--- src/rtl/riscv_test_monitor.sv ---
// riscv_test_monitor: sequences core reset, snoops data-memory writes for the riscv-tests tohost
// handshake and reports pass/fail/timeout with the failing test number and a RUN-cycle count.
module riscv_test_monitor #(
    parameter int                XLEN         = 32,
    parameter int                ADDR_W       = 32,
    parameter logic [ADDR_W-1:0] TOHOST_ADDR  = 'h1000,
    parameter int                TIMEOUT      = 5000,
    parameter int                RESET_CYCLES = 1,
    parameter int                CNT_W        = 32,
    parameter int                HALT_ON_DONE = 1
) (
    input  logic              clk,
    input  logic              rst,
    output logic              core_rst,
    input  logic              mem_we,
    input  logic [ADDR_W-1:0] mem_addr,
    input  logic [XLEN-1:0]   mem_wdata,
    input  logic [XLEN/8-1:0] mem_wstrb,
    output logic              done,
    output logic              pass,
    output logic              fail,
    output logic              timeout,
    output logic [XLEN-2:0]   test_num,
    output logic [CNT_W-1:0]  cycle_count
);
    typedef enum logic [1:0] {RESET_HOLD, RUN, DONE} state_t;
    state_t state, state_n;
    logic [31:0] hold_cnt, hold_cnt_n;
    logic core_rst_n, done_n, pass_n, fail_n, timeout_n, hit, expire;
    logic [XLEN-2:0] test_num_n;
    logic [CNT_W-1:0] cycle_count_n;
    assign hit = mem_we && mem_addr == TOHOST_ADDR && &mem_wstrb && mem_wdata[0];
    assign expire = TIMEOUT != 0 && cycle_count == CNT_W'(TIMEOUT - 1);
    always_comb begin
        state_n = state;
        hold_cnt_n = hold_cnt;
        core_rst_n = core_rst;
        done_n = done;
        pass_n = pass;
        fail_n = fail;
        timeout_n = timeout;
        test_num_n = test_num;
        cycle_count_n = cycle_count;
        if (state == RESET_HOLD) begin
            hold_cnt_n = hold_cnt + 32'd1;
            if (hold_cnt == 32'(RESET_CYCLES - 1)) begin
                state_n = RUN;
                core_rst_n = 1'b0;
            end
        end else if (state == RUN) begin
            cycle_count_n = &cycle_count ? cycle_count : cycle_count + CNT_W'(1);
            // a qualifying write on the watchdog's last edge takes precedence
            if (hit || expire) begin
                state_n = DONE;
                done_n = 1'b1;
                core_rst_n = HALT_ON_DONE != 0;
                pass_n = hit && mem_wdata[XLEN-1:1] == '0;
                fail_n = hit && mem_wdata[XLEN-1:1] != '0;
                timeout_n = !hit;
                test_num_n = hit ? mem_wdata[XLEN-1:1] : '0;
            end
        end
    end
    always_ff @(posedge clk) begin
        if (rst) begin
            state <= RESET_HOLD;
            hold_cnt <= '0;
            core_rst <= 1'b1;
            done <= 1'b0;
            pass <= 1'b0;
            fail <= 1'b0;
            timeout <= 1'b0;
            test_num <= '0;
            cycle_count <= '0;
        end else begin
            state <= state_n;
            hold_cnt <= hold_cnt_n;
            core_rst <= core_rst_n;
            done <= done_n;
            pass <= pass_n;
            fail <= fail_n;
            timeout <= timeout_n;
            test_num <= test_num_n;
            cycle_count <= cycle_count_n;
        end
    end
endmodule

--- config.mk ---
export PLATFORM = asap7
export DESIGN_NAME = riscv_test_monitor
export DESIGN_NICKNAME = d
export VERILOG_FILES = /design/src/rtl/riscv_test_monitor.sv
export SDC_FILE = /design/constraint.sdc
export NUM_CORES = 1
export LEC_CHECK = 0
export BUFFER_PORTS_ARGS = -buffer_cell BUFx2_ASAP7_75t_R
export CORE_MARGIN = 1
export CORE_UTILIZATION = 55
export CORNER = TC
export CTS_BUF_LIST = BUFx4_ASAP7_75t_R
export DETAILED_ROUTE_END_ITERATION = 12
export GPL_TIMING_DRIVEN = 0
export PLACE_DENSITY = 0.81
export SYNTH_ARGS = -nofsm -noshare
export SYNTH_HDL_FRONTEND = slang
export SYNTH_SLANG_ARGS = --single-unit
--- constraint.sdc ---
# times in ps, capacitances in fF
create_clock -name clk -period 1130 [get_ports clk]
set_clock_uncertainty 15 [all_clocks]
set_input_delay 56.5 -clock clk [delete_from_list [all_inputs] [get_ports clk]]
set_output_delay 56.5 -clock clk [all_outputs]
set_load 10 [all_outputs]
**Word level (Yosys, flattened, before mapping)**

Cells that the tools add are included.

- Flip-flop bits (word level): 102
- Input port bits: 71
- Output and inout port bits: 68
- Word-level logic and storage cells: 44

- Add/subtract/negate cells: 2
- Equality and inequality tests: 4
- Multiplexer cells: 9
- Bitwise operators: 2
- Reductions and logical operators: 18

Operators by type and width:

| operator | number |
|---|---|
| adder 32 x 1 -> 32 bit (second input constant) | 2 |
| equality test 32 x 13 -> 1 bit (second input constant) | 2 |
| zero test 32 bit | 1 |
| AND reduction 32 bit | 1 |
| zero test 31 bit | 1 |
| two-way mux 31 bit | 1 |
| nonzero test 31 bit | 1 |
| AND reduction 3 bit | 3 |
| two-way mux 2 bit | 4 |
| logical AND 1 bit | 5 |
| two-way mux 1 bit | 4 |
| AND reduction 4 bit | 1 |
| nonzero test 2 bit | 2 |
| equality test 2 x 1 -> 1 bit (second input constant) | 1 |
| zero test 2 bit | 1 |
| != test 2 x 1 -> 1 bit (second input constant) | 1 |
| NOT 1 bit | 2 |
| zero test 1 bit | 1 |
| logical OR 1 bit | 1 |

**Logic depth before layout (Yosys ltp)**

Gate-level depths: netlist of run 1.

- Depth after elaboration: 8
- Depth in mapped cells: 8
- Depth with buffers taken out: 6

**Worst setup path after synthesis of run 1**

No wires, ideal clock.

- Path type: register to register
- Start point: register hold_cnt[12]
- End point: register hold_cnt[30]
- Library setup time: 14.8 ps
- Arrival: 341.9 ps
- Required time: 1100.2 ps
- Slack: 758.3 ps
- Stages on the path, launching flop included: 7
- Path buffers: 0
- Clock period less this slack: 371.7 ps
- Cells stage by stage: DFFHQNx1 OR4x1 OR5x1 OR5x1 OR5x1 XOR2x2 AND2x4

- Longest elaborated chain between the ends: 1

RTL lines:

| item | line | text |
|---|---|---|
| start, declared | 28 | `logic [31:0] hold_cnt, hold_cnt_n;` |
| start signal, assigned | 77 | `hold_cnt <= hold_cnt_n;` |
| adder 32 x 1 -> 32 bit | 45 | `hold_cnt_n = hold_cnt + 32'd1;` |

Every way passes these cells.
A chain may end at the register's enable or synchronous reset.

**Worst setup path in the final report of run 1**

Same ends and word-level chain as after synthesis.

==> results.txt, run 1 <==
The full die area is 170 µm². The number of nets handed over by synthesis was between 500 and 600. In this run the number of H-tree levels came out at 3. The layout cell share with drive strength beyond 1 is 38.4%. The arrival time of data at the critical path endpoint is 435 ps. The maximum clock frequency came out at 2530 MHz. The maximum vdd ir drop came out at 1570 µV. The highest fanout seen on the critical path came out at 6. The largest stage delay on the critical path is 73 ps. The number of vias per cell after detailed routing is about 6.9.

The final wirelength is 1490 µm. The worst-skew pair later-pin latency is 67 ps. The total clock sinks is between 100 and 150.

The setup path with the least slack is of type reg -> reg. The layout net count came out at between 700 and 800. The region available for standard cell placement spans roughly 120 µm². The mapped netlist covers ~67 µm². The number of storage elements in the synthesis netlist is 102. The path class of the tightest hold or removal check is in -> reg.

The library cell with the largest summed area after synthesis is DFFHQNx1_ASAP7_75t_R. The count of antenna-violating nets left after detailed routing came out at 0. The count of endpoints failing hold in the final timing report is 0.

The clock transition time at the flip-flop clock pins of the worst setup and hold paths is 31 ps. The post-synthesis area per instance is about 0.13 µm². The highest metal layer with signal wires is M5. TritonCTS built the clock tree. The post-layout instance area is approximately 83 µm².

The final cell utilization of the core came out at 70.0%. The instance area at placement came out at slightly below 80 µm². The slowest stage of the critical path belongs to the cell DFFHQNx1_ASAP7_75t_R. The final weighted congestion in routability-driven placement came out at 0.525. Summed over all nets, wire length on M3 after detailed routing comes to 703 µm. The reg2reg setup slack is about 730 ps.

For this run, the number of Yosys warnings is 1. In the detailed route, the total length drawn on M4 is 182 µm. The source of the worst hold timing path is mem_wdata[10].

Setup violations remaining at the end of the flow were counted as 0. The number of detailed-route iterations in the first pass is 4. The total number of vias is ~5300. STA classifies the critical path endpoint as a flop. The maximum clock insertion buffer count came out at 2. The number of cells on the worst reg-to-reg path is 6. The die is around 13 µm tall. The slew at the pin with the worst max-slew slack came out at between 70 and 80 ps.

The via count of the first global-routing pass is slightly above 5000. The number of remaining DRC errors is 0. The effective utilization at floorplan is a little under three fifths. Entering global routing, the biggest net connects 17 pins.

For hold timing, the worst endpoint is test_num[9]. The placed wire-length estimate after detailed placement came out at roughly 1100 µm. The critical path goes through OR4x1 -> OR5x1 -> OR5x1 -> OR5x1 -> XOR2x2 -> AND2x4.

In the synthesized netlist the async set-or-reset flop fraction comes to 0%. STA puts the critical path data required time at between 1000 and 1500 ps. In this run, CTS created clock tree buffers numbering 9. The count of boundary I/O pins is ~140. The total overflow left after global routing is 0.

By count the netlist is led by DFFHQNx1_ASAP7_75t_R (102), INVx1_ASAP7_75t_R (79), OR3x1_ASAP7_75t_R (41), AND3x1_ASAP7_75t_R (31), AO22x1_ASAP7_75t_R (31). The terminus of the critical flop-to-flop path is hold_cnt[30]. The x dimension of the die is ~13 µm.

The max-slew violation count is 0. By instance count, the leading cell after synthesis is DFFHQNx1_ASAP7_75t_R. The startpoint of the worst-slack reg-to-reg timing path is hold_cnt[12]. The worst slew margin relative to its limit is a little under 80%. The most numerous cell type found on the critical path is OR5x1_ASAP7_75t_R. The count of distinct cell types in the synthesized netlist came out at 27.

For this block, wires on M2 add up to about 530 µm. The most common flop cell mapped by yosys is DFFHQNx1_ASAP7_75t_R. Summing the sequential cell areas from Yosys gives about 44% of the chip area.

The cell class contributing the biggest share of worst-path delay is simple AND/OR/NAND/NOR gates. The number of rows in the core area came out at 40. The ratio of total power to cell area came out at 2270 nW/µm².

The average routed wire per standard cell is around 1.9 µm. The number of input and output port buffers inserted is 137. CTS placed an instance of BUFx4_ASAP7_75t_R at the clock tree root. The total negative slack for setup checks is 0 ps. The number of buffers and inverters on the critical path is 0. The worst slack on hold paths came out at between 7 and 8 ps. The overall routing resource usage is approximately a tenth.

The first-pass GRT wire length is 2290 µm. Setup repair after global routing left no endpoint under its margin. The worst path in the final design needs a cycle of between 300 and 400 ps, including I/O delays and setup. By area the synthesized netlist is led by DFFHQNx1_ASAP7_75t_R (44%), AO22x1_ASAP7_75t_R (6.1%), OR3x1_ASAP7_75t_R (5.3%), INVx1_ASAP7_75t_R (5.1%), OR4x1_ASAP7_75t_R (4.6%). The worst setup path is launched from a flop. The number of design-rule violations left by the first detailed-router iteration came out at about 120.

The synthesized instance count came out at between 500 and 600. The area fraction of the dominant cell type after synthesis is roughly 44%. The run finished with clean final reports. The cell leakage power came out at 77.9 nW.

Along the worst hold path, the cell count comes to 3. The number of antenna repair diodes came out at 0. The post-route fraction of the period consumed by the critical path is about a third. Max-cap violations in this run came to 0.

From synthesis to final layout, the design area changed by 24.0%.
-- worst register-to-register path, stage delays in order (launching register included) --
cell and delay, ps:
DFFHQNx1_ASAP7_75t_R 73, OR4x1_ASAP7_75t_R 54, OR5x1_ASAP7_75t_R 53, OR5x1_ASAP7_75t_R 62, OR5x1_ASAP7_75t_R 67, XOR2x2_ASAP7_75t_R 42, AND2x4_ASAP7_75t_R 18
-- timing repair --
action,CTS,global route
setup buffers,0,0
gates resized for setup,0,0
hold endpoints to repair,31,0
hold buffers,31,0
-- state kept, by name (all words and copies together), names as in the netlist --
name	flops
state	2
fail	1
timeout	1
hold_cnt	32
pass	1
cycle_count	32
done	1
test_num	31
core_rst	1
-- cell usage in the layout, fill, tap and decap left out, types with 11 or more instances in the layout --
master                  n
AND2x2_ASAP7_75t_R     21
AND3x1_ASAP7_75t_R     31
AND4x1_ASAP7_75t_R     17
AO22x1_ASAP7_75t_R     31
BUFx2_ASAP7_75t_R     186
BUFx4_ASAP7_75t_R      11
DFFHQNx1_ASAP7_75t_R  102
INVx1_ASAP7_75t_R      79
NAND2x1_ASAP7_75t_R    26
OAI21x1_ASAP7_75t_R    11
OR2x2_ASAP7_75t_R      11
OR3x1_ASAP7_75t_R      41
OR4x1_ASAP7_75t_R      30
OR5x1_ASAP7_75t_R      20
XOR2x2_ASAP7_75t_R     13
-- area by class of cell --
cell class                      instances  area (µm²)
Timing Repair Buffer                  168        12.2
Buffer                                 19        1.46
Inverter                               79        3.46
Clock inverter                          5       0.423
Sequential cell                       102        29.7
Multi-Input combinational cell        304        32.5
Clock buffer                           11        1.12
Fill cell                             576        35.7
Tap cell                               80        2.33
-- worst max path at each step --
stage,startpoint,end,slack (ps),depth (start not counted)
final,hold_cnt[12],hold_cnt[30],735,6
after global routing,hold_cnt[12],hold_cnt[30],725,6
after CTS,hold_cnt[12],hold_cnt[30],738,6
after detailed placement,hold_cnt[12],hold_cnt[30],742,6
after global placement,hold_cnt[12],hold_cnt[30],744,6
after floorplan,hold_cnt[12],hold_cnt[30],758,6
-- cell families after synthesis --
family,after synthesis,share of synthesized area (%)
XOR/XNOR,20,4.78
flip-flops,102,44.3
AO/OA/AOI/OAI,67,12.4
AND/OR/NAND/NOR,217,31.2
buffers and inverters,98,7.32
-- through the flow --
| step | cells | setup WS, ps | power (mW) |
|---|---|---|---|
| after floorplan | 504 | 758 | 0.129 |
| after global placement | 721 | 744 | 0.136 |
| after detailed placement | 721 | 742 | 0.136 |
| after CTS | 768 | 738 | 0.189 |
| after global routing | 768 | 725 | 0.194 |
| final | 768 | 735 | 0.189 |
-- layer usage --
layer | GRT usage [%] | up-vias
M7 | 0 | -
M6 | 0 | 0
M5 | 3.07 | 0
M4 | 3.29 | 84
M3 | 20.4 | 371
M2 | 23.8 | 2746
M1 | - | 2130
-- report_power, final --
group | total (mW) | leakage, nW | switching (mW) | internal [mW]
combinational | 0.0226 | 53.7 | 0.0119 | 0.0107
clock | 0.0553 | 1.80 | 0.0356 | 0.0197
sequential | 0.111 | 22.3 | 0.00209 | 0.109
total | 0.189 | 77.9 | 0.0496 | 0.139
Note: power is estimated with default switching activity, not from simulation.
==> run 2: changes to the inputs <==
Settings changed: CORE_UTILIZATION 55 to 50, PLACE_DENSITY 0.81 to 0.78.
Clock period 1130 ps to 330 ps, I/O delays scaled along.
==> run 2 against run 1 <==
The run now ends with setup timing unresolved. Critical endpoint unchanged. Utilization increased by 2.4 points. Wire length increased by 23%. Combinational power increased to 4.7 times the previous value. Flip-flop and latch count unchanged. Sequential share of layout area decreased by 4.4 points. Design area increased by 14%. Maximum frequency increased by 10%. Die area increased by 8.4%. Clock power increased to 3.5 times the previous value. First-iteration DRC count increased by 40%. Highest routed layer unchanged. Non-clock buffer count increased by 131.
==> results.txt, run 2 (synthesized netlist as in run 1, its figures left out) <==
The flow ran to the end, but the final reports show violations. The checks that failed: setup timing. The largest registers in the layout are cycle_count (32), hold_cnt (32), test_num (31). The worst slack on hold paths is around 2.3 ps. The signal on the critical path passes through OR4x1 -> OR5x1 -> OR5x1 -> OR5x1 -> XOR2x2 -> AND2x4.

Subtracting the final worst setup slack from the clock period gives ~360 ps. The worst slew margin relative to its limit came out at about four fifths. For this design the top-level I/O count stands at around 140.

Once the floorplan was initialized, standard cells occupied between 50% and 60% of the core. The routed layout has around 6300 vias. Among all stages on the critical path, the largest delay is contributed by DFFHQNx1_ASAP7_75t_R. The most frequent cell on the critical path is OR5x1_ASAP7_75t_R. The count of antenna-violating nets left after detailed routing is 0. The library cell used as clock root buffer is BUFx4_ASAP7_75t_R.

After routing, the total negative slack on setup checks comes to -108 ps. The worst-skew pair later-pin latency came out at around 68 ps. The number of cells on the worst reg-to-reg path is 6. The startpoint identified for the worst hold timing path is mem_addr[3].

Once routing completed, OpenROAD measured the worst setup slack at -28.8 ps. The reg2reg setup slack came out at -29 ps. The full die area is between 150 and 200 µm². TritonCTS built the clock tree.

Global routing used between 20% and 30% of the available M3 tracks. The core outline area came out at about 130 µm². The largest stage delay on the critical path came out at about 64 ps. The worst register-to-register path ends at hold_cnt[30]. The post-placement worst setup slack is -58.1 ps. The area added between synthesis and finish came out at 41.3%. The first global-routing pass estimated 2790 µm of wire. The arrival time of data at the critical path endpoint came out at between 400 and 500 ps. The number of remaining DRC errors is 0. The final weighted congestion in routability-driven placement is about 0.56. The final wirelength is around 1800 µm. The worst setup path is launched from a flop. The total clock sinks came out at between 100 and 150. The ratio of total power to cell area is around 7000 nW/µm².

The critical path in this run is classified as reg -> reg. The path with the worst hold slack has its endpoint at fail. The total of endpoints with negative setup slack in the final report is 7. Clock-pin slew was measured on the worst setup and hold paths at approximately 32 ps. The max-capacitance violation count is 0. STA classifies the critical path endpoint as a flop. Entering global routing, the biggest net connects 18 pins. The highest fanout seen on the critical path came out at 4. The average routed wire per standard cell is roughly 2.0 µm. The count of endpoints failing hold in the final timing report came out at 0. The first detailed-routing pass took 4 iterations. The clock buffer count from CTS came out at 9.

Setup repair after global routing could not meet its margin everywhere. In this run the worst hold path is classified as in -> reg. Across the VDD grid, the largest voltage drop is around 3700 µV. The M4 track demand over resource is between 3 and 4%. In this run the critical register-to-register path is launched from hold_cnt[14].

The vertical die dimension is approximately 14 µm. The footprint of the multi-input gates came out at ~33 µm². The number of design-rule violations left by the first detailed-router iteration is between 150 and 200. The worst hold path depth is 5. The via count of the first global-routing pass is between 5000 and 6000. The post-route fraction of the period consumed by the critical path is 109%. The top cell types in the final layout, fill and taps aside, are BUFx2_ASAP7_75t_R (249), DFFHQNx1_ASAP7_75t_R (102), INVx1_ASAP7_75t_R (79).

The number of vias per cell after detailed routing is ~7. The global routing M2 resource utilization is 25.0%. The floorplan step set the die width to 13.6 µm. The placed wire-length estimate after detailed placement came out at around 1100 µm. The residual overflow from global routing came out at 0. The layout cell share with drive strength beyond 1 is between 40% and 50%.

The maximum clock frequency is around 2800 MHz. The sequential standard cell area is slightly below 30 µm². The number of antenna repair diodes came out at 0.

The H-tree depth is 3. The number of fill cells is approximately 600. At the end of the flow, the number of nets in the layout was ~890. The number of input and output port buffers inserted came out at ~140. The max-slew violation count is 0. After global routing, the most crowded layer is M2. The analysis attributes to cell leakage a power of ~96 nW. The overall routing resource usage is roughly an eighth. Leaving out fill and tap cells, the most frequent cell in the layout is BUFx2_ASAP7_75t_R. The number of rows in the core area is 42.

The maximum clock insertion buffer count is 2. The slew at the pin with the worst max-slew slack came out at roughly 65 ps. The worst path required time is 372 ps.
run 2: cell count changes in the layout (fill, tap and decap cells not counted), sizes merged:
cell     before  now
CKINVDC       0    2
INV          84   83
BUF         198  328
run 2: worst max-delay path by stage:
stage | slack (ps) | end | startpoint
floorplan | -41 | hold_cnt[30] | hold_cnt[12]
global placement | -55 | hold_cnt[30] | hold_cnt[12]
detailed placement | -58 | hold_cnt[30] | hold_cnt[12]
CTS | -40 | hold_cnt[30] | hold_cnt[11]
global route | -35 | hold_cnt[30] | hold_cnt[14]
finish | -29 | hold_cnt[30] | hold_cnt[14]
run 2: where the power goes:
part / internal, mW / switching [mW] / leakage [nW] / total, mW
combinational: 0.0546 / 0.0512 / 72.0 / 0.106
sequential: 0.372 / 0.00448 / 22.3 / 0.377
clock: 0.0649 / 0.129 / 1.84 / 0.194
run 2: critical path, delay by kind of cell, from the launching register on:
| kind | cells | cell delay, ps |
|---|---|---|
| flip-flops | 1 | 64 |
| XOR/XNOR | 1 | 42 |
| AND/OR/NAND/NOR | 5 | 227 |
run 2: timing repair:
item / 4_1_cts / 5_1_grt
setup buffers: 41 / 23
setup endpoints to repair: 53 / 46
hold buffers: 98 / 2
gates resized for setup: 7 / 8
hold endpoints to repair: 40 / 2
pin swaps: 13 / 21
run 2: layer usage:
layer	wire (µm)	share of wire, %
M7	0	0
M6	0	0
M3	905	50
M4	211	12
M2	622	34
M5	85	4.7
run 2: final cells by class:
type / count / share of cell area [%]
multi-input combinational: 304 / 34.7
sequential: 102 / 31.4
timing repair buffer: 301 / 24.2
inverter: 79 / 3.64
tap: 84 / 2.58
buffer: 17 / 1.44
clock buffer: 10 / 1.08
clock inverter: 6 / 1.01
run 2: per-stage QoR:
stage / instance area, µm² / power, mW / std cells / util [%]
detailed placement: 79.8 / 0.467 / 725 / 60.9
finish: 94.9 / 0.677 / 903 / 72.4
CTS: 92.7 / 0.671 / 880 / 70.7
floorplan: 67.4 / 0.442 / 504 / -
global route: 94.9 / 0.693 / 903 / 72.4
global placement: 79.8 / 0.466 / 725 / 60.9
==> run 3: changes to the inputs <==
Settings changed: ABC_AREA set to 1, CORE_UTILIZATION 50 to 53.
==> run 3 against run 2 <==
The run now ends clean. Clock power grew 14%. Synthesized cell count increased by 62%. First-iteration DRC count decreased by 23%. Wire length grew 18%. Critical path depth up 3. Non-clock buffer count is 31 lower. Largest power group unchanged. Setup slack better by 37 ps. Combinational power grew 47%. Critical path type unchanged.
==> results.txt, run 3 <==
The switching share of total power is 33.7%. The CTS tree is done. Cells fill about two thirds of the core in the end. In this run the deepest clock path goes through 2 buffers. For this run, the top clock speed supported by timing is ~3100 MHz. The number of cells on the worst reg-to-reg path is 9. The layout has 910 filler cells.

The reg2reg setup slack came out at slightly below 8 ps. The number of detailed-route iterations in the first pass came out at 4. The shortest clock period the worst path allows after layout came out at 322 ps. The count of endpoints failing hold in the final timing report came out at 0. The worst hold path depth is 6. The overall routing resource usage is between 10 and 15%. The number of placed instances with taps included came out at between 1000 and 1500.

The cell internal power dissipation is roughly 0.5 mW. The top cell types in the final layout, fill and taps aside, are BUFx2_ASAP7_75t_R (258), NAND2x1_ASAP7_75t_R (125), INVx1_ASAP7_75t_R (124). The part of the power in the clock network is 29.5%. The sequential standard cell area is slightly below 30 µm². The largest registers in the layout are cycle_count (32), hold_cnt (32), test_num (31).

At the end of routability-driven placement, the weighted congestion stood at ~0.55. The average routed wire per standard cell is between 1.5 and 2 µm. The fraction of registers with async set/reset came out at 0%. The clock buffer count from CTS is 9. The most common cell after layout, fill and taps aside is BUFx2_ASAP7_75t_R. The count of antenna-violating nets left after detailed routing came out at 0. The worst-skew pair later-pin latency came out at a little over 70 ps.

The layout cell share with drive strength beyond 1 came out at around 36%. The number of antenna diodes in the final layout is 0. For hold timing, the worst endpoint is test_num[22]. The worst path meets setup with just under 8 ps of slack. The vertical die dimension is approximately 16 µm. The slowest stage of the critical path belongs to the cell DFFHQNx1_ASAP7_75t_R. The most common cell in the synthesized netlist is NAND2x1_ASAP7_75t_R. The H-tree depth is 3. Walking the worst path, the cells encountered are NOR2x2 -> NAND2x2 -> NOR2x2 -> NAND3x2 -> NOR3x1 -> AOI21x1 -> BUFx6f -> OAI21x1 -> AOI21x1. Synthesis produced a netlist with a net count of 886.

In the routed design, unresolved DRC markers number 0. The number of rows in the core area is 50. The max-slew violation count is 0. The maximum vdd ir drop came out at approximately 2700 µV.

The worst slack on hold paths is 3.05 ps. Headroom to the max-slew limit came out at between 70% and 80%. The largest total area in the synthesized netlist belongs to DFFHQNx1_ASAP7_75t_R. The fraction of the mapped netlist area in compound gates is between 15 and 20%. For this block, the routed nets add up to ~2200 µm of wire. The ratio of total power to cell area is 6130 nW/µm².

The instance area at placement came out at ~110 µm². The count of distinct cell types in the synthesized netlist is 28. The part of the total power dissipated in sequential elements is between 40 and 50%. The multi-input combinational cells in the finished layout cover a total of 59.9 µm². The largest net degree at the start of global routing came out at 21. The synthesized instance count came out at 815. The floorplan step defined a die boundary enclosing ~240 µm².

The total of endpoints with negative setup slack in the final report is 0. The via count of the first global-routing pass came out at 7327. The net load switching power came out at roughly 0.25 mW.

The cell leakage power is ~110 nW. STA classifies the critical path startpoint as a flop. The total clock sinks came out at about 100. The total overflow left after global routing is 0.

The arithmetic-cell share of the synthesized area counting full adders, half adders and majority gates came out at 0%. After layout, the design draws a total of about 0.75 mW. The worst setup path is captured at a flop. The arrival time of data at the critical path endpoint is approximately 360 ps. The post-synthesis area per instance came out at between 0.1 and 0.15 µm². The wire-length estimate of the detail-placed layout is ~1500 µm. The final route contains 7599 vias. In the post-synthesis netlist, the biggest area contributors are DFFHQNx1_ASAP7_75t_R (30%), NAND2x1_ASAP7_75t_R (11%), AOI21x1_ASAP7_75t_R (9.7%), NOR2x1_ASAP7_75t_R (9.2%), NAND3x1_ASAP7_75t_R (7.7%).

The worst register-to-register path ends at cycle_count[27]. The flow ran to the end, and the final reports show no timing, DRC or antenna violations. The number of vias per cell after detailed routing is 6.43.

The number of storage elements in the synthesis netlist came out at about 100. Among all flip-flop cells after synthesis, the most frequent one is DFFHQNx1_ASAP7_75t_R. By startpoint and endpoint, the worst setup path is classified as reg -> reg. The first-pass GRT wire length is ~3400 µm. The number of design-rule violations left by the first detailed-router iteration came out at roughly 120. The effective utilization at floorplan came out at roughly 54%. The x dimension of the die came out at 15.6 µm. Summed over all failing endpoints, the final setup total negative slack is 0 ps. The post-placement worst setup slack is -8.38 ps.

The worst register-to-register path begins at cycle_count[1]. For this run, the slowest stage of the critical path takes between 70 and 80 ps. After synthesis, the most frequently instantiated cells are NAND2x1_ASAP7_75t_R (126), INVx1_ASAP7_75t_R (124), NOR2x1_ASAP7_75t_R (104), DFFHQNx1_ASAP7_75t_R (102), AOI21x1_ASAP7_75t_R (82). The slew at the pin with the worst max-slew slack is 84.4 ps.

The path class of the tightest hold or removal check is in -> reg. The max-capacitance violation count came out at 0. After Yosys synthesis, XOR and XNOR cells account for between 4 and 5% of the synthesized area. After synthesis, the largest area contributor takes up a little under a third of total cell area.

The combinational family with the most area after synthesis is simple AND/OR/NAND/NOR gates. The yosys synthesis warning count came out at 1. The number of input and output port buffers inserted is ~140. The layout net count came out at around 1100.

Relative to the synthesized area, the layout overhead comes to 24.8%. ~140 I/O pins were placed. The post-synthesis cell area came out at between 90 and 100 µm². Summing the sequential cell areas from Yosys gives around 30% of the chip area. In this run the worst path has a maximum fanout of 10. The library cell used as clock root buffer is BUFx4_ASAP7_75t_R. Setup repair after global routing could not meet its margin everywhere. The clock transition time at the flip-flop clock pins of the worst setup and hold paths came out at roughly 37 ps. Of the total synthesized cell area, the portion taken by AND, OR, NAND and NOR gates is 40.8%.

The core outline area is between 150 and 200 µm². The combinational group share of total power came out at roughly a fifth. The post-layout instance area came out at 123 µm². The finished layout holds around 1200 standard cells, fillers aside. Dividing the final minimum period by the clock period gives about 100%. The source of the worst hold timing path is mem_wdata[23]. The worst path required time is 369 ps.
-- run 3: cell count changes in the layout (fill, tap and decap cells not counted), sizes merged, moves of 11 or more --
cell / before / now
AO22: 31 / 0
AOI21: 7 / 82
BUF: 328 / 296
INV: 83 / 133
NAND2: 26 / 128
NAND3: 0 / 49
NOR2: 6 / 112
OA21: 4 / 18
OAI21: 11 / 22
OR3: 41 / 5
OR4: 30 / 16
OR5: 20 / 0
XOR2: 13 / 28
-- run 3: critical path: cells and delay by family (launching register included) --
family | cells | cell delay, ps
AO/OA/AOI/OAI | 3 | 59
flip-flops | 1 | 74
AND/OR/NAND/NOR | 5 | 121
buffers and inverters | 1 | 34
-- run 3: cell families after synthesis --
| logic type | Yosys count |
|---|---|
| XOR/XNOR | 29 |
| AO/OA/AOI/OAI | 128 |
| buffers and inverters | 166 |
| flip-flops | 102 |
| AND/OR/NAND/NOR | 390 |
-- run 3: power by group through the flow --
stage	Sequential [mW]	Clock [mW]	Combinational, mW
finish	0.375	0.222	0.156
global route	0.375	0.234	0.162
CTS	0.375	0.223	0.154
detailed placement	0.392	0	0.132
global placement	0.392	0	0.131
floorplan	0.391	0	0.0988
-- run 3: metal layers --
layer	wire [µm]	share of wire [%]	GRT usage (%)
M7	0	0	0
M6	0	0	0
M5	92	4.3	3.55
M4	236	11	4.54
M3	1040	48	21.8
M2	792	37	23.1
-- run 3: layout make-up --
| cell class | count | area share [%] |
|---|---|---|
| Timing Repair Buffer | 251 | 15.1 |
| Multi-Input combinational cell | 547 | 48.8 |
| Sequential cell | 102 | 24.2 |
| Clock inverter | 7 | 1.42 |
| Clock buffer | 9 | 0.748 |
| Buffer | 36 | 2.66 |
| Tap cell | 100 | 2.37 |
| Inverter | 130 | 4.71 |
-- run 3: worst max path at each step --
stage                          startpoint               to  slack (ps)  cells after the start
final                      cycle_count[1]  cycle_count[27]           8                      9
after global placement     cycle_count[4]  cycle_count[27]          -9                      9
after floorplan            cycle_count[2]  cycle_count[30]           6                      9
after global routing       cycle_count[1]  cycle_count[27]          -3                      9
after CTS                 cycle_count[12]  cycle_count[27]           1                      9
after detailed placement   cycle_count[0]  cycle_count[27]          -8                      9
-- run 3: repair_timing --
action / in CTS / in global routing
endpoints found under the setup margin: 43 / 62
hold endpoints to repair: 57 / 0
pin swaps: 3 / 2
hold buffers: 101 / 0
resized for setup: 1 / 8
setup buffers: 4 / 9
